File: src/rtl/muxn_reg.sv
// Registered N-to-1 operand selector with a 2-entry valid/ready output buffer.
// Define MUX_RR_EN for round-robin grant; otherwise the grant follows sel.
module muxn_reg #(
   parameter int unsigned WIDTH = 64,
   parameter int unsigned N     = 4,
   parameter int unsigned SEL_W = $clog2(N)
) (
   input  logic               clk,
   input  logic               reset,
   input  logic [N*WIDTH-1:0] in_data,
   input  logic [N-1:0]       in_valid,
   output logic [N-1:0]       in_ready,
   input  logic [SEL_W-1:0]   sel,
   output logic [WIDTH-1:0]   out_data,
   output logic [SEL_W-1:0]   out_sel,
   output logic               out_valid,
   input  logic               out_ready
);

   typedef enum logic [1:0] {
      EMPTY = 2'd0,
      ONE   = 2'd1,
      TWO   = 2'd2
   } state_t;

   state_t             state_q, state_d;
   logic [WIDTH-1:0]   head_data, tail_data, push_data;
   logic [SEL_W-1:0]   head_sel, tail_sel;
   logic [SEL_W-1:0]   grant;
   logic               grant_vld;
   logic               not_full;
   logic               push, pop;
   logic               load_head, load_tail, shift;

`ifdef MUX_RR_EN
   logic [SEL_W-1:0]   rr_ptr;
   logic               unused_sel;

   assign unused_sel = ^sel;

   // First valid channel at or above the pointer, wrapping modulo N.
   always_comb begin
      grant_vld = 1'b0;
      grant     = '0;
      for (int unsigned k = 0; k < N; k++) begin
         for (int unsigned j = 0; j < N; j++) begin
            if (!grant_vld && j == (32'(rr_ptr) + k) % N && in_valid[j]) begin
               grant_vld = 1'b1;
               grant     = SEL_W'(j);
            end
         end
      end
   end

   always_ff @(posedge clk or posedge reset) begin
      if (reset)
         rr_ptr <= '0;
      else if (push)
         rr_ptr <= SEL_W'((32'(grant) + 1) % N);
   end
`else
   always_comb begin
      grant_vld = (32'(sel) < N);
      grant     = sel;
   end
`endif

   assign not_full = (state_q != TWO);

   always_comb begin
      in_ready  = '0;
      push_data = '0;
      for (int unsigned i = 0; i < N; i++) begin
         if (grant_vld && 32'(grant) == i) begin
            in_ready[i] = not_full;
            push_data   = in_data[i*WIDTH +: WIDTH];
         end
      end
   end

   assign push      = |(in_valid & in_ready);
   assign out_valid = (state_q != EMPTY);
   assign pop       = out_valid && out_ready;

   always_comb begin
      state_d = state_q;
      case (state_q)
         EMPTY: if (push) state_d = ONE;
         ONE: begin
            if (push && !pop)
               state_d = TWO;
            else if (!push && pop)
               state_d = EMPTY;
         end
         TWO: if (pop) state_d = ONE;
         default: state_d = EMPTY;
      endcase
   end

   // Push with pop at ONE overwrites the head; the tail is only used from ONE to TWO.
   assign load_head = push && ((state_q == EMPTY) || (state_q == ONE && pop));
   assign load_tail = push && (state_q == ONE) && !pop;
   assign shift     = pop && (state_q == TWO);

   always_ff @(posedge clk or posedge reset) begin
      if (reset) begin
         state_q   <= EMPTY;
         head_data <= '0;
         head_sel  <= '0;
         tail_data <= '0;
         tail_sel  <= '0;
      end else begin
         state_q <= state_d;
         if (load_head) begin
            head_data <= push_data;
            head_sel  <= grant;
         end else if (shift) begin
            head_data <= tail_data;
            head_sel  <= tail_sel;
         end
         if (load_tail) begin
            tail_data <= push_data;
            tail_sel  <= grant;
         end
      end
   end

   assign out_data = head_data;
   assign out_sel  = head_sel;

endmodule
File: config.mk
export PLATFORM = ihp-sg13g2
export DESIGN_NAME = muxn_reg
export DESIGN_NICKNAME = d
export VERILOG_FILES = /design/src/rtl/muxn_reg.sv
export SDC_FILE = /design/constraint.sdc
export NUM_CORES = 1
export LEC_CHECK = 0
export ABC_CLOCK_PERIOD_IN_PS = 3800
export BUFFER_PORTS_ARGS = -buffer_cell sg13g2_buf_2
export CORE_MARGIN = 24
export CORE_UTILIZATION = 51
export CTS_BUF_LIST = sg13g2_buf_4 sg13g2_buf_8
export CTS_CLUSTER_DIAMETER = 100
export CTS_CLUSTER_SIZE = 7
export DETAILED_ROUTE_END_ITERATION = 12
export PLACE_DENSITY = 0.89
export SYNTH_ARGS = -nofsm -noshare
export SYNTH_HDL_FRONTEND = slang
export SYNTH_SLANG_ARGS = --single-unit
File: constraint.sdc
create_clock -name clk -period 3.8 [get_ports clk]
set_input_delay 0.19 -clock clk [delete_from_list [all_inputs] [get_ports clk]]
set_output_delay 0.19 -clock clk [all_outputs]
set_load 0.01 [all_outputs]
File: ihp-sg13g2_excerpts/config.mk
# Some lines of ihp-sg13g2/config.mk
# A value set with ?= is a default, which the design's own settings replace.
export DONT_USE_CELLS += \
sg13g2_lgcp_1 \
sg13g2_sighold \
sg13g2_slgcp_1 \
sg13g2_dfrbp_2
export CORE_MARGIN ?= 17.5
export PLACE_DENSITY ?= 0.65
export MIN_ROUTING_LAYER    ?= Metal2
export MAX_ROUTING_LAYER    ?= Metal5
File: ihp-sg13g2_excerpts/tech.lef
# Some lines of ihp-sg13g2/lef/sg13g2_tech.lef
LAYER Metal1
  TYPE ROUTING ;
  DIRECTION HORIZONTAL ;
  PITCH 0.42 ;
  WIDTH 0.16 ;
END Metal1
LAYER Metal2
  TYPE ROUTING ;
  DIRECTION VERTICAL ;
  PITCH 0.48 ;
  WIDTH 0.20 ;
END Metal2
LAYER Metal3
  TYPE ROUTING ;
  DIRECTION HORIZONTAL ;
  PITCH 0.42 ;
  WIDTH 0.20 ;
END Metal3
LAYER Metal4
  TYPE ROUTING ;
  DIRECTION VERTICAL ;
  PITCH 0.48 ;
  WIDTH 0.20 ;
END Metal4
LAYER Metal5
  TYPE ROUTING ;
  DIRECTION HORIZONTAL ;
  PITCH 0.42 ;
  WIDTH 0.20 ;
END Metal5
# Some lines of ihp-sg13g2/lef/sg13g2_stdcell.lef
SITE CoreSite
  CLASS CORE ;
  SIZE 0.48 BY 3.78 ;
END CoreSite
File: ihp-sg13g2_excerpts/setRC.tcl
# Some lines of ihp-sg13g2/setRC.tcl
# kohm/um and pF/um, for estimates until the routed wires are extracted.
set_layer_rc -layer Metal2 -resistance 2.53519E-03 -capacitance 1.69121E-04
set_layer_rc -layer Metal3 -resistance 1.54329E-03 -capacitance 1.82832E-04
set_layer_rc -layer Metal4 -resistance 6.31424E-04 -capacitance 1.66454E-04
set_layer_rc -layer Metal5 -resistance 6.84051E-04 -capacitance 8.57431E-05
set_wire_rc -signal -resistance 2.07259E-03 -capacitance 1.73072E-04
set_wire_rc -clock -resistance 2.48603E-03 -capacitance 1.44812E-04
File: ihp-sg13g2_excerpts/cells.lib
/* Excerpt of the cell library that the flow read, with its values unchanged. Cells: for some kinds
   of gate, the type with the most total area after synthesis of the first run. It also covers part
   of the worst setup path after layout of the first run. Some of that path's arcs have their delay
   table, in full. The other tables are samples, cut to their first index points. Other cells,
   attributes and tables are omitted. */
/* ihp-sg13g2/lib/sg13g2_stdcell_typ_1p20V_25C.lib */
library (sg13g2_stdcell_typ_1p20V_25C) {
  delay_model : table_lookup;
  capacitive_load_unit (1,pf);
  leakage_power_unit : "1pW";
  time_unit : "1ns";
  voltage_unit : "1V";
  nom_temperature : 25;
  nom_voltage : 1.2;
  operating_conditions (sg13g2_stdcell_typ_1p20V_25C) {
    process : 1;
    temperature : 25;
    voltage : 1.2;
  }
  power_lut_template (POWER_7x7ds1) {
    variable_1 : input_transition_time;
    variable_2 : total_output_net_capacitance;
  }
  lu_table_template (TIMING_DELAY_7x7ds1) {
    variable_1 : input_net_transition;
    variable_2 : total_output_net_capacitance;
  }
  power_lut_template (passive_POWER_7x1ds1) {
    variable_1 : input_transition_time;
  }
  cell (sg13g2_buf_1) {
    area : 7.2576;
    pin (X) {
      direction : "output";
      function : "A";
      max_capacitance : 0.3;
      timing () {
        related_pin : "A";
        timing_sense : positive_unate;
        timing_type : combinational;
        cell_fall (TIMING_DELAY_7x7ds1) {
          index_1 ("0.0186, 0.0966, 0.174, 0.3294, 0.6408, 1.263, 2.5074");
          index_2 ("0.001, 0.0234, 0.039, 0.0648, 0.108, 0.18, 0.3");
          values ( \
            "0.0526983, 0.107891, 0.142774, 0.200168, 0.296146, 0.455843, 0.722237", \
            "0.0854813, 0.142136, 0.177085, 0.234525, 0.330515, 0.491617, 0.756459", \
            "0.105421, 0.163464, 0.198522, 0.256115, 0.352066, 0.511884, 0.778005", \
            "0.132725, 0.194589, 0.229552, 0.287209, 0.383192, 0.54323, 0.809102", \
            "0.16867, 0.237272, 0.27227, 0.32979, 0.425438, 0.585066, 0.851331", \
            "0.212305, 0.292907, 0.329177, 0.387075, 0.482603, 0.641712, 0.908017", \
            "0.262584, 0.362418, 0.402889, 0.463657, 0.559591, 0.719389, 0.985341" \
          );
        }
      }
    }
    pin (A) {
      direction : "input";
      capacitance : 0.00226339;
      rise_capacitance : 0.00229273;
      fall_capacitance : 0.00223405;
    }
  }
  cell (sg13g2_buf_8) {
    area : 23.5872;
    cell_leakage_power : 692.69;
    pin (X) {
      direction : "output";
      function : "A";
      max_capacitance : 2.4;
    }
    pin (A) {
      direction : "input";
      capacitance : 0.00856578;
      rise_capacitance : 0.00870885;
      fall_capacitance : 0.00842272;
    }
  }
  cell (sg13g2_dfrbpq_1) {
    area : 48.9888;
    cell_leakage_power : 510.516;
    pin (Q) {
      direction : "output";
      function : "IQ";
      max_capacitance : 0.3;
    }
    pin (CLK) {
      direction : "input";
      capacitance : 0.00276968;
      rise_capacitance : 0.00296935;
      fall_capacitance : 0.00253673;
      internal_power () {
        rise_power (passive_POWER_7x1ds1) {
          index_1 ("0.0186, 0.0966");
          values ( \
            "0.0110468, 0.0106605" \
          );
        }
      }
    }
    pin (D) {
      direction : "input";
      capacitance : 0.00141962;
      rise_capacitance : 0.00140953;
      fall_capacitance : 0.00142972;
    }
    pin (RESET_B) {
      direction : "input";
      capacitance : 0.00508666;
      rise_capacitance : 0.00509659;
      fall_capacitance : 0.00507838;
    }
    ff (IQ,IQN) {
      clear : "RESET_B'";
      clocked_on : "CLK";
      next_state : "D";
    }
  }
  cell (sg13g2_mux2_1) {
    area : 18.144;
    cell_leakage_power : 246.339;
    pin (X) {
      direction : "output";
      function : "(!S*A0)+(S*A1)";
      max_capacitance : 0.3;
      timing () {
        related_pin : "A0";
        timing_sense : positive_unate;
        timing_type : combinational;
        cell_fall (TIMING_DELAY_7x7ds1) {
          index_1 ("0.0186, 0.0966, 0.174, 0.3294, 0.6408, 1.263, 2.5074");
          index_2 ("0.001, 0.0234, 0.039, 0.0648, 0.108, 0.18, 0.3");
          values ( \
            "0.0971854, 0.171616, 0.209093, 0.267538, 0.363944, 0.523848, 0.790087", \
            "0.128783, 0.204304, 0.241968, 0.300432, 0.396833, 0.557041, 0.823281", \
            "0.152721, 0.23051, 0.268471, 0.327405, 0.423886, 0.583899, 0.850116", \
            "0.188436, 0.271403, 0.310242, 0.369712, 0.466601, 0.626813, 0.893201", \
            "0.238917, 0.332161, 0.371955, 0.432103, 0.529344, 0.689808, 0.956511", \
            "0.307178, 0.415934, 0.45792, 0.520382, 0.617178, 0.778138, 1.04525", \
            "0.401057, 0.532151, 0.580746, 0.646987, 0.747363, 0.908586, 1.17439" \
          );
        }
      }
      internal_power () {
        related_pin : "S";
        rise_power (POWER_7x7ds1) {
          index_1 ("0.0186, 0.0966");
          index_2 ("0.001, 0.0234");
          values ( \
            "0.00907677, 0.00945737", \
            "0.00898543, 0.00934673" \
          );
        }
      }
    }
    pin (A0) {
      direction : "input";
      capacitance : 0.00278055;
      rise_capacitance : 0.00282301;
      fall_capacitance : 0.00273808;
    }
    pin (A1) {
      direction : "input";
      capacitance : 0.00288461;
      rise_capacitance : 0.0029269;
      fall_capacitance : 0.00284232;
    }
    pin (S) {
      direction : "input";
      capacitance : 0.00505031;
      rise_capacitance : 0.00509659;
      fall_capacitance : 0.00500403;
    }
  }
  cell (sg13g2_nand2_1) {
    area : 7.2576;
    cell_leakage_power : 81.2456;
    pin (Y) {
      direction : "output";
      function : "!(A*B)";
      max_capacitance : 0.3;
      timing () {
        related_pin : "B";
        timing_sense : negative_unate;
        timing_type : combinational;
        cell_fall (TIMING_DELAY_7x7ds1) {
          index_1 ("0.0186, 0.0966, 0.174, 0.3294, 0.6408, 1.263, 2.5074");
          index_2 ("0.001, 0.0234, 0.039, 0.0648, 0.108, 0.18, 0.3");
          values ( \
            "0.0350609, 0.128175, 0.191859, 0.297118, 0.473446, 0.766725, 1.25585", \
            "0.0596944, 0.16506, 0.229528, 0.335047, 0.5114, 0.805367, 1.2942", \
            "0.0739712, 0.196359, 0.264002, 0.370969, 0.547623, 0.84148, 1.33094", \
            "0.0923331, 0.247586, 0.323694, 0.43819, 0.618674, 0.913244, 1.40263", \
            "0.116725, 0.327295, 0.421046, 0.55329, 0.750662, 1.05624, 1.54838", \
            "0.151386, 0.445147, 0.56843, 0.735453, 0.970356, 1.31214, 1.83084", \
            "0.202186, 0.606791, 0.781096, 1.00635, 1.30755, 1.72415, 2.31785" \
          );
        }
      }
    }
    pin (A) {
      direction : "input";
      capacitance : 0.00288593;
      rise_capacitance : 0.00292764;
      fall_capacitance : 0.00284422;
    }
    pin (B) {
      direction : "input";
      capacitance : 0.00297812;
      rise_capacitance : 0.00309603;
      fall_capacitance : 0.0028602;
    }
  }
}
Cells and area after synthesis of the first run, for the excerpt's cell types
- cells by type (cell ; number ; area of all instances (µm²)):
    dfrbpq_1 ; 134 ; 6564.5
    mux2_1 ; 198 ; 3592.5
    buf_8 ; 10 ; 235.9
    buf_1 ; 10 ; 72.6
    nand2_1 ; 4 ; 29.0
    types not in the excerpt (17) ; 108 ; 3060.9
    all cells ; 464 ; 13555.3

Cell delays on the worst setup path of the routed design of the first run
With extracted wires. A load is pins plus wire; the timer also models wire resistance, so a delay can differ from the table's value at that load.
- path kind: register to register
- launch clock arrival: 0.2946 ns
- arc by arc (cell ; arc ; edges ; input wire delay (ns) ; input transition (ns) ; load capacitance (pF) ; arc delay (ns) ; arrival at the output (ns)):
    dfrbpq_1 ; CLK to Q ; rise to rise ; 0.0000 ; 0.0236 ; 0.0261 ; 0.2314 ; 0.5261
    nor2b_1 ; B_N to Y ; rise to rise ; 0.0002 ; 0.1118 ; 0.0151 ; 0.1925 ; 0.7188
    nand2_1 ; B to Y ; rise to fall ; 0.0000 ; 0.1436 ; 0.0437 ; 0.2698 ; 0.9886
    buf_1 ; A to X ; fall to fall ; 0.0003 ; 0.2558 ; 0.0459 ; 0.2295 ; 1.2183
    buf_1 ; A to X ; fall to fall ; 0.0005 ; 0.1481 ; 0.0625 ; 0.2425 ; 1.4613
    buf_1 ; A to X ; fall to fall ; 0.0025 ; 0.1979 ; 0.0382 ; 0.2011 ; 1.6650
    buf_1 ; A to X ; fall to fall ; 0.0002 ; 0.1244 ; 0.0588 ; 0.2280 ; 1.8931
    mux2_1 ; S to X ; fall to fall ; 0.0016 ; 0.1863 ; 0.0056 ; 0.1771 ; 2.0718
    mux2_1 ; A0 to X ; fall to fall ; 0.0001 ; 0.0415 ; 0.0025 ; 0.1116 ; 2.1834
- arrival time: 2.1834 ns
- required time: 3.9756 ns
- setup slack: 1.7921 ns

==> results of run 1 <==
[Yosys cell counts (all sizes together)]
library cell  count  share of area (%)
a21o              1              0.094
a22oi             1              0.080
buf              39                5.1
dfrbpq          134                 48
inv               2              0.080
mux2            199                 27
mux4             64                 18
nand2             4               0.21
nand2b            3               0.20
nand3             2               0.13
nor2              5               0.29
nor2b             3               0.20
nor3              2               0.13
o21ai             3               0.20
or2               1              0.067
xnor2             1               0.11
[cell type report]
cell class              instances  area share (%)
flip-flops and latches        134            37.2
multi-input cells             289            35.7
repair buffers                409            20.3
clock buffers                  49            6.56
clock inverters                 6           0.185
inverters                       2          0.0618
[worst max-delay path, cell delays in order (launching register included)]
cell	delay, ns
dfrbpq_1	0.23
nor2b_1	0.19
nand2_1	0.27
buf_1	0.23
buf_1	0.24
buf_1	0.20
buf_1	0.23
mux2_1	0.18
mux2_1	0.11
[registers in the layout, indices dropped and copies added (netlist names)]
register / count
out_data: 64
tail_sel: 2
out_sel: 2
tail_data: 64
state_q: 2
[through the flow]
| step | utilization, % | cell area (µm²) |
|---|---|---|
| after floorplan | - | 13600 |
| after global placement | 63.6 | 16400 |
| after detailed placement | 63.6 | 16400 |
| after CTS | 68.2 | 17600 |
| after global routing | 68.2 | 17600 |
| final | 68.2 | 17600 |
[kinds of logic after synthesis]
family	Yosys count
compound gates	5
buf+inv	41
xor+xnor	1
simple gates	20
mux	263
flops	134
[power by group through the flow]
stage	clock network, mW	logic, mW	registers [mW]
after detailed placement	0	1.49	3.12
after CTS	1.41	1.50	3.12
after global placement	0	1.44	3.09
after floorplan	0	0.915	3.13
final	1.40	1.49	3.11
after global routing	1.48	1.60	3.17
[layer usage]
metal,vias to the layer above,routed length [µm]
Metal1,2822,-
Metal4,2,896
Metal2,2702,18300
Metal5,-,4
Metal3,90,15700
[worst paths after layout]
check | startpoint | endpoint | slack, ns | cells past startpoint
min reg2reg | tail_data[61]$_DFFE_PP0P_ | tail_data[61]$_DFFE_PP0P_ | 0.32 | 1
min in group asynchronous | reset | tail_data[26]$_DFFE_PP0P_ | 0.30 | 2
max reg2reg | state_q[1]$_DFFE_PP0P_ | out_data[40]$_DFFE_PP0P_ | 1.79 | 8
max in group asynchronous | reset | out_data[60]$_DFFE_PP0P_ | 2.56 | 6
min | out_ready | state_q[1]$_DFFE_PP0P_ | 0.07 | 2
max | state_q[1]$_DFFE_PP0P_ | out_data[40]$_DFFE_PP0P_ | 1.79 | 8
==> summary by stage, run 1 <==
Run status
The flow ran to the end, but the final reports show violations. The final reports fail on max-fanout violations.

Route
After the first detailed-routing iteration, the DRC count stood at 244. Dividing the detail-routed via count by the number of cells gives 6.32. The average detailed-routed wire length per instance is 39.3 µm. The routed layout has 5616 vias. The residual antenna-violating net count after detailed routing is 0. After detailed routing, the total wire length is 34.9 mm. The pre-antenna-repair detailed-routing pass consisted of 4 iterations. The number of remaining DRC errors is 0.

Timing
The final worst clock skew is 0.00508 ns. After routing, the total negative slack on setup checks comes to 0 ns. In this run the tightest slew margin relative to its limit is 85.3%. For this run, the top clock speed supported by timing is 498 MHz. The minimum clock period is 2.01 ns. The number of max-fanout violations in the final report is 1. The slack of the critical path is 1.79 ns. Setup repair after global routing left no endpoint under its margin. For the pin with the worst max-slew slack, the measured transition is 0.368 ns. The period utilization is 52.8%. The number of pins with negative max-slew slack in the final report is 0. Across all hold checks on the routed design, the worst slack comes to 0.0706 ns. The number of setup violations in the final report is 0. The number of failing hold endpoints at the final stage was 0.

Floorplanning
The die boundary height is 211 µm. The starting density of the core is 52.5%. The floorplan step set the die width to 211 µm. The well tap count is 0. The number of I/O pins is 336. The area of the die is 0.0445 mm².

The total number of placement rows is 42. In this run the standard cell core region covers 0.0258 mm².

Power and ir drop
Power comes to 6.00 mW. In this run the power spent charging and discharging nets is 1.28 mW. The static leakage power is 675 nW. Combinational logic burns 24.9% of the power. The internal portion of total power is 4.73 mW. In this run the power density over the cells is 341 mW/mm². The portion of total power attributed to the clock network is 23.3%. In this run, flip-flops and latches consume 51.8% of the power. VDD sags by at most 2.41 mV. Net switching is 21.3% of the power.

Critical path
The highest net fanout along the worst path is 8. The startpoint class of the critical path is a register. The worst setup path is of the reg -> reg kind.

Data arrives at the worst endpoint at 2.18 ns. Data on the critical path is required at its endpoint by 3.98 ns. The worst setup path is captured at a register.

Yosys
Sequential elements use 48.4% of the synthesized area. In the synthesized netlist, the number of instances is 464. The number of nets handed over by synthesis was 729.

After synthesis, the largest family of logic cells by area is multiplexers. The simple-gate area share of the yosys netlist is 1.24%. The synthesized netlist devotes 0.375% of its cell area to compound gates.

Multiplexer cells account for 44.6% of the synthesized area. The total number of yosys warnings is 1. The synthesis-stage register bit count is 134. The xor and xnor area share after synthesis is 0.107%. The post-synthesis average cell area is 29.2 µm².

The number of different library cells used by synthesis comes to 22. The synthesized cell area is 0.0136 mm².

Clocking
Buffers inserted to repair hold after CTS numbered 0. The post-CTS setup buffer count is 0. The number of buffers created by CTS is 49. The cell at the root of the clock tree is buf_8. The clock sink total is 134.

TritonCTS built the clock tree. The clock insertion delay at the later pin of the skew report is 0.30 ns. Clock-pin slew was measured on the worst setup and hold paths at 0.02 ns.

The deepest clock path buffer count is 3. The level count of the clock H-tree is 5. Once the clock tree was built, the resizer swapped 0 gates to a different size.

Layout
The number of standard cells in the final layout excluding fillers is 889. The final antenna diode count is 0. The area overhead of the layout relative to synthesis is 30.0%. Fill cells in the final layout number 1107. The area of combinational cells with multiple inputs is 0.00629 mm². The most common cell after layout, fill and taps aside is buf_2. The register area is 0.00656 mm². Of the cells placed in the final design, the portion with a size suffix greater than 1 is 43.4%. The final net count is 1150. The top cell types in the final layout, fill and taps aside, are buf_2 (335), mux2_1 (198), dfrbpq_1 (134), buf_1 (74), mux4_1 (64).

GRT
Global routing consumed, on the Metal2 layer, 25.0% of the routing resources. Global routing consumed, on the Metal3 layer, 16.4% of the routing resources. Global routing consumed, on the Metal4 layer, 0.431% of the routing resources.

The global route total overflow is 0. The overall track demand over capacity in global routing is 10.2%. The first global-routing pass estimated 50.9 mm of wire.

The largest net degree at the start of global routing is 17. In this run the most used layer during global routing was Metal2. The via count of the first global-routing pass was 6353. The number of antenna violations at the first check in global routing came to 0.

Job
The tool flagged a number of max-cap violations equal to 0.

Placed design
The global placement routability congestion is 0.632. The worst slack at placement is 1.79 ns. The number of buffers inserted by port buffering is 335.

The number of placed instances, taps included, is 834. The placed wire-length estimate after detailed placement is 29.1 mm.

Hold path
The path class of the lowest-slack min-delay path is in -> reg.
(Power assumes the default switching activity.)
==> run 2, diff against run 1 <==
- ABC_CLOCK_PERIOD_IN_PS: 3800 -> 1670
- CORE_UTILIZATION: 51 -> 46
- PLACE_DENSITY: 0.89 -> 0.85
- clock period: 3.8 -> 1.67 ns (I/O delays scaled with it)
==> run 2 against run 1 <==
Net effect:
- the run still ends with max-fanout violations unresolved
- total power rose by 130%
- core utilization decreased by 5.8 points
- count of clock-buffer cells in the layout did not move
- worst setup slack worse by 1.5 ns
- critical endpoint is now out_data[15]$_DFFE_PP0P_
==> summary by stage, run 2 (synthesis gave the netlist of run 1 again) <==
Clocking
The H-tree was split into 5 levels. TritonCTS built the clock tree. The clock insertion delay at the later pin of the skew report is 0.30 ns.

CTS saw 134 sinks. The tree is rooted in a buf_8. The number of buffers created by CTS is 49. Clock-pin slew was measured on the worst setup and hold paths at 0.02 ns.

The number of gates resized after CTS was 0. The clock passes through at most 3 buffers.

GRT
The total overflow left after global routing is 0. The via count of the first global-routing pass was 6119. The wire length of the first global-routing pass is 48.1 mm. The overall track demand over capacity in global routing is 9.05%. The number of antenna violations at the first check in global routing is 0. The largest net degree at the start of global routing is 17.

Floorplanning
After floorplanning, the core was divided into 44 placement rows. The die boundary height is 220 µm. The number of I/O pins is 336. Measured along the x axis, the die boundary spans 220 µm. The core area is 0.0285 mm². The well tap count is 0. For this configuration, the core starts out at a cell density of 47.6%. The area of the die is 0.0483 mm².

Critical path
STA classifies the critical path startpoint as a register. The arrival time at the worst endpoint is 1.55 ns. Data on the critical path is required at its endpoint by 1.85 ns. The critical path in this run is classified as reg -> reg. STA classifies the critical path endpoint as a register. The highest net fanout along the worst path is 8.

Route
The initial detailed-routing violation count is 213. Detailed routing placed a total of 440 µm of wire on Metal4. The first-pass iteration count of the detailed router is 4.

The detail route stage leaves a number of antenna-violating nets equal to 0. The detailed router put a total of 17.7 mm of wire on Metal2. Summed over all layers, the routed wires come to 33.8 mm. The Metal3 wire length is 15.6 mm. In the routed design, unresolved DRC markers number 0. The average detailed-routed wire length per instance is 37.4 µm. The routed via count divided by cell count is 5.91. The routed layout has 5334 vias.

Layout
The final antenna diode count is 0. The most common cell after layout, fill and taps aside is buf_2. The share of cells above drive strength 1 is 44.5%.

The area overhead of the layout relative to synthesis is 31.3%. The finished layout holds 903 standard cells, fillers aside. In the layout the commonest cells are buf_2 (347), mux2_1 (198), dfrbpq_1 (134), buf_1 (72), mux4_1 (64). The final net count is 1164.

Timing
The number of pins with negative max-slew slack in the final report came to 0. Setup repair after global routing left no endpoint under its margin. Measured against its own limit, the worst slew margin works out to 85.4%. The pin slew with the least headroom to its limit is 0.365 ns. The maximum clock frequency is 729 MHz. The number of max-fanout violations in the final report came to 1.

The worst path needs 1.37 ns of the cycle, external delays included. The period utilization is 82.1%. Summed over all failing endpoints, the final setup total negative slack is 0 ns. The number of failing hold endpoints at the final stage is 0. The number of setup violations in the final report is 0. Clock skew on the completed layout was measured at 0.00631 ns.

Power and ir drop
IR analysis of the VDD net gives a maximum drop of 8.34 mV. Power spread over the standard cell area amounts to 766 mW/mm². The static leakage power is 829 nW.

Run status
The final reports fail on max-fanout violations. The run finished, with violations left.

Placed design
Including well taps, the total number of placed cells is 847. Detailed placement finished with a half-perimeter wire length of 28.0 mm. At the end of routability-driven placement, the weighted congestion stood at 0.623.

The number of buffers inserted by port buffering is 335.

Hold path
The worst hold path belongs to the class in -> reg.

Job
The tool flagged a number of max-cap violations equal to 0.
-- run 2: routing by layer --
| metal | track usage [%] | vias to the layer above | part of all wire [%] |
|---|---|---|---|
| Metal5 | 0 | - | 0.021 |
| Metal4 | 0 | 2 | 1.3 |
| Metal3 | 15.2 | 55 | 46 |
| Metal2 | 21.7 | 2426 | 52 |
| Metal1 | - | 2851 | - |
-- run 2: per-stage QoR --
step                      util (%)  power [mW]  hold WS (ns)  instance area [µm²]  setup slack (ns)
final                         62.5        13.6         0.123                17800             0.299
after global routing          62.5        14.2         0.115                17800             0.164
after CTS                     62.5        13.7         0.109                17800             0.243
after detailed placement      58.2        10.5         0.260                16600             0.190
after global placement        58.2        10.4         0.266                16600             0.202
after floorplan                  -        9.18         0.165                13600             0.208
-- run 2: final cells by class --
class / count / area [µm²]
clock buffer: 49 / 1160
clock inverter: 6 / 32.7
fill: 1329 / 10700
inverter: 2 / 12.7
multi-input combinational: 289 / 6290
sequential: 134 / 6560
timing repair buffer: 423 / 3750
-- run 2: final timing paths --
| path | startpoint | end | slack, ns | cells past startpoint |
|---|---|---|---|---|
| min | sel[0] | tail_sel[0]$_DFFE_PP0P_ | 0.12 | 4 |
| max reg2reg | state_q[1]$_DFFE_PP0P_ | out_data[15]$_DFFE_PP0P_ | 0.30 | 6 |
| max | state_q[1]$_DFFE_PP0P_ | out_data[15]$_DFFE_PP0P_ | 0.30 | 6 |
| min reg2reg | tail_sel[0]$_DFFE_PP0P_ | tail_sel[0]$_DFFE_PP0P_ | 0.31 | 2 |
| min in group asynchronous | reset | tail_data[45]$_DFFE_PP0P_ | 0.20 | 3 |
| max in group asynchronous | reset | out_data[36]$_DFFE_PP0P_ | 1.10 | 4 |
-- run 2: worst max-delay path: stages, from the launching register on --
cell,delay (ns)
dfrbpq_1,0.23
nor2b_1,0.20
nand2_1,0.14
buf_1,0.16
buf_1,0.22
mux2_1,0.18
mux2_1,0.12
-- run 2: power breakdown --
part,switching [mW],internal [mW]
sequential,0.554,6.52
combinational,1.26,2.12
clock,1.03,2.15
total,2.84,10.8
-- run 2: timing repair --
action	4_1_cts	5_1_grt
setup buffers	0	0
endpoints found under the hold margin	1	0
hold buffers	1	0
==> run 3, diff against run 2 <==
- ABC_AREA: not set -> 1
- ABC_CLOCK_PERIOD_IN_PS: 1670 -> 1300
- CORE_UTILIZATION: 46 -> 53
- PLACE_DENSITY: 0.85 -> 0.9
- clock period: 1.67 -> 1.3 ns (I/O delays scaled with it)
==> run 3 against run 2 <==
Net effect:
- the run still ends with max-fanout violations unresolved
- sequential power is 27% higher
- largest power group unchanged
- critical path type unchanged
- count of clock-buffer cells in the layout unchanged
- worst setup slack worse by 0.25 ns
- critical endpoint is now out_data[52]$_DFFE_PP0P_
- die area decreased by 2.0%
- hold slack worse by 0.10 ns
- flip-flop and latch count unchanged
- largest cell class is now multi-input combinational cells
- global-route usage increased by 2.8 points
- sequential share of layout area shrank 4.5 points
==> summary by stage, run 3 <==
Run status
The run finished, with violations left. The final reports fail on max-fanout violations.

Placed design
The placed wire-length estimate after detailed placement is 35.6 mm. Input and output buffers added on the ports amount to 335. The number of placed instances, taps included, is 1595. At the end of routability-driven placement, the weighted congestion stood at 0.625. At the placement stage, the worst setup path has a slack of -0.00792 ns.

Timing
The number of max-fanout violations in the final report is 1. The pin slew with the least headroom to its limit is 0.239 ns. Setup violations remaining at the end of the flow were counted as 0. The number of failing hold endpoints at the final stage came to 0. Counting I/O delays and the setup requirement, the final critical path takes 1.26 ns. The slack of the critical path is 0.0445 ns.

Setup repair after global routing could not meet its margin everywhere. Clock skew on the completed layout was measured at 0.00778 ns. The period utilization is 96.6%. Headroom to the max-slew limit came out at 90.5%. The number of pins with negative max-slew slack in the final report is 0. Derived from the worst setup path, the maximum achievable clock frequency is 796 MHz.

Critical path
For this design, the slowest cell found on the critical path is dfrbpq_2. The arrival time at the worst endpoint is 1.43 ns. The kind of cell adding the most delay to the critical path is simple AND/OR/NAND/NOR gates. Along the worst path, the maximum fanout reaches 8. The startpoint identified for the worst register-to-register timing path is state_q[0]$_DFFE_PP0P_. The depth of the worst register-to-register path is 11. The signal on the critical path passes through inv_4 > nand2_2 > nand3_1 > nand2_1 > nor2_2 > buf_8 > buf_8 > buf_1 > nor3_1 > nor2b_1 > nand2_1. The critical path required time is 1.47 ns. STA classifies the critical path startpoint as a register. The worst reg-to-reg setup slack is 0.04 ns. The stage delay of the slowest cell on the critical path is 0.20 ns. The critical path is of the reg -> reg type. The critical path capture point type is a register. The endpoint identified for the worst register-to-register timing path is out_data[52]$_DFFE_PP0P_. The number of buffers and inverters on the critical path is 4.

Floorplanning
Measured along the y axis, the die boundary spans 218 µm. The floorplan step defined a core boundary enclosing 0.0282 mm². The starting density of the core is 54.0%.

After floorplanning, the core was divided into 44 placement rows. The area of the die is 0.0473 mm². The well tap count is 0.

The floorplan die width is 218 µm. During I/O placement, the number of pins put on the boundary was 336.

Yosys
Summed over its instances, the top area cell type makes up 43.1% of the synthesized netlist area. The number of nets produced by synthesis is 1440. The synthesized cell area is 0.0152 mm². The average instance in the mapped netlist occupies 13.0 µm².

For this run, the number of Yosys warnings is 1. The proportion of synthesized chip area in sequential cells is 43.1%. The cell type contributing the most total cell area after synthesis is dfrbpq_1.

The post-synthesis instance total is 1175. The most common cell in the synthesized netlist is nand2_1. The synthesis-stage register bit count is 134.

By area the synthesized netlist is led by dfrbpq_1 (43%), nand2_1 (13%), o21ai_1 (7.5%). The primary flip-flop cell chosen by synthesis mapping is dfrbpq_1. Ranked by instance count, the synthesized netlist is headed by nand2_1 (278), inv_1 (137), dfrbpq_1 (134), nor2_1 (127), o21ai_1 (126). The count of unique library cells instantiated by Yosys is 19.

Clocking
CTS built an H-tree with a depth of 5. The number of buffers created by CTS is 49. The deepest clock path buffer count is 3. The clock tree from TritonCTS is built. Clock-pin slew was measured on the worst setup and hold paths at 0.02 ns. The clock insertion delay at the later pin of the skew report is 0.30 ns.

The tree built by TritonCTS fans out to 134 sinks. The cell at the root of the clock tree is buf_8.

Layout
The most common cell after layout, fill and taps aside is buf_2. For this run, the post-layout net count is 1918. The number of standard cells in the final layout excluding fillers is 1657. The post-route netlist has 30.2% of its cells at a drive strength greater than 1. The number of antenna diodes in the final layout is 0. The area overhead of the layout relative to synthesis is 33.0%. Leaving out fill and tap cells, the most frequent cells in the layout are buf_2 (365), nand2_1 (277), inv_1 (142), dfrbpq_1 (132), o21ai_1 (126).

Route
The final route contains 9165 vias. The routed design has 43.3 mm of wire. The initial detailed-routing violation count is 581.

Using the TritonRoute via totals, the vias-per-cell ratio works out to 5.53. The first detailed-routing pass ran for 6 iterations. For this run, design rule violations remaining after detail routing come to 0. Dividing the detail-routed wire length by the instance count gives 26.1 µm. Detailed routing placed a total of 1.66 mm of wire on Metal4. The routed length on Metal2 is 22.4 mm. The Metal3 wire length is 19.2 mm.

Once detail routing completed, the nets flagged for antenna violations numbered 0. In this run the top signal layer used is Metal5.

GRT
The first global-routing pass estimated 64.5 mm of wire. The overall track demand over capacity in global routing is 11.8%. Entering global routing, the biggest net connects 17 pins. The via count of the first global-routing pass is 9226. The global route total overflow is 0. The number of antenna violations at the first check in global routing is 0.

Hold path
The path with the worst hold slack has its endpoint at tail_sel[1]$_DFFE_PP0P_. The path class of the lowest-slack min-delay path is in -> reg. Counting instances, the worst hold path has a depth of 3. The critical hold path startpoint is sel[1].

Power and ir drop
IR analysis of the VDD net gives a maximum drop of 17.3 mV. The static leakage power is 654 nW. The power per unit of standard cell area is 850 mW/mm².

Job
The tool flagged a number of max-cap violations equal to 0.
## run 3: kinds of logic (layout without fill, tap and decap cells)
kind of cell	Yosys count	count (layout)	share of synthesized area, %
simple gates	630	630	32.9
buf+inv	220	702	12.2
compound gates	191	191	11.7
flops	134	134	43.1
## run 3: cell type report
class | count | area (µm²)
fill | 1345 | 7920
multi-input combinational | 821 | 6850
sequential | 134 | 6570
timing repair buffer | 507 | 4870
clock buffer | 49 | 1160
inverter | 140 | 777
clock inverter | 6 | 32.7
## run 3: worst max-delay path by stage
| stage | start | to | slack (ns) | depth (start not counted) |
|---|---|---|---|---|
| floorplan | state_q[0]$_DFFE_PP0P_ | tail_data[21]$_DFFE_PP0P_ | 0.25 | 11 |
| global placement | sel[0] | out_data[62]$_DFFE_PP0P_ | 0.05 | 11 |
| detailed placement | sel[0] | out_data[44]$_DFFE_PP0P_ | -0.008 | 11 |
| CTS | state_q[0]$_DFFE_PP0P_ | out_data[3]$_DFFE_PP0P_ | 0.001 | 11 |
| global route | state_q[0]$_DFFE_PP0P_ | tail_data[18]$_DFFE_PP0P_ | -0.04 | 10 |
| finish | state_q[0]$_DFFE_PP0P_ | out_data[52]$_DFFE_PP0P_ | 0.04 | 11 |
## run 3: power breakdown
group	internal, mW	total, mW	switching (mW)
Sequential	8.28	8.98	0.706
Clock	2.76	4.13	1.36
Combinational	1.88	4.10	2.22
Total	12.9	17.2	4.29
## run 3: repair_timing
action,CTS,global route
setup buffers,0,5
pin swaps,1,5
resized for setup,1,42
endpoints found under the hold margin,2,0
endpoints found under the setup margin,1,75
hold buffers,2,0
cloned,0,0
## run 3: metrics by stage
step / instance area, µm² / setup TNS (ns) / hold WS [ns] / total power [mW] / utilization (%)
after CTS: 20000 / 0 / 0.00805 / 17.1 / 71.0
after global placement: 18800 / 0 / 0.240 / 12.8 / 66.7
after global routing: 20300 / -0.343 / 0.00993 / 18.0 / 71.9
final: 20300 / 0 / 0.0225 / 17.2 / 71.9
after floorplan: 15200 / 0 / 0.146 / 11.0 / -
after detailed placement: 18800 / -0.00792 / 0.249 / 12.9 / 66.7
## run 3: tightest hold or removal path: cells and delay by family
family / cells / cell delay, ns
compound gates: 1 / 0.05
simple gates: 1 / 0.06
buf+inv: 1 / 0.10
## run 3: layer usage
layer,track usage (%),vias up
Metal3,18.9,270
Metal1,-,4772
Metal2,29.2,4115
Metal4,0.324,8
Metal5,0,-
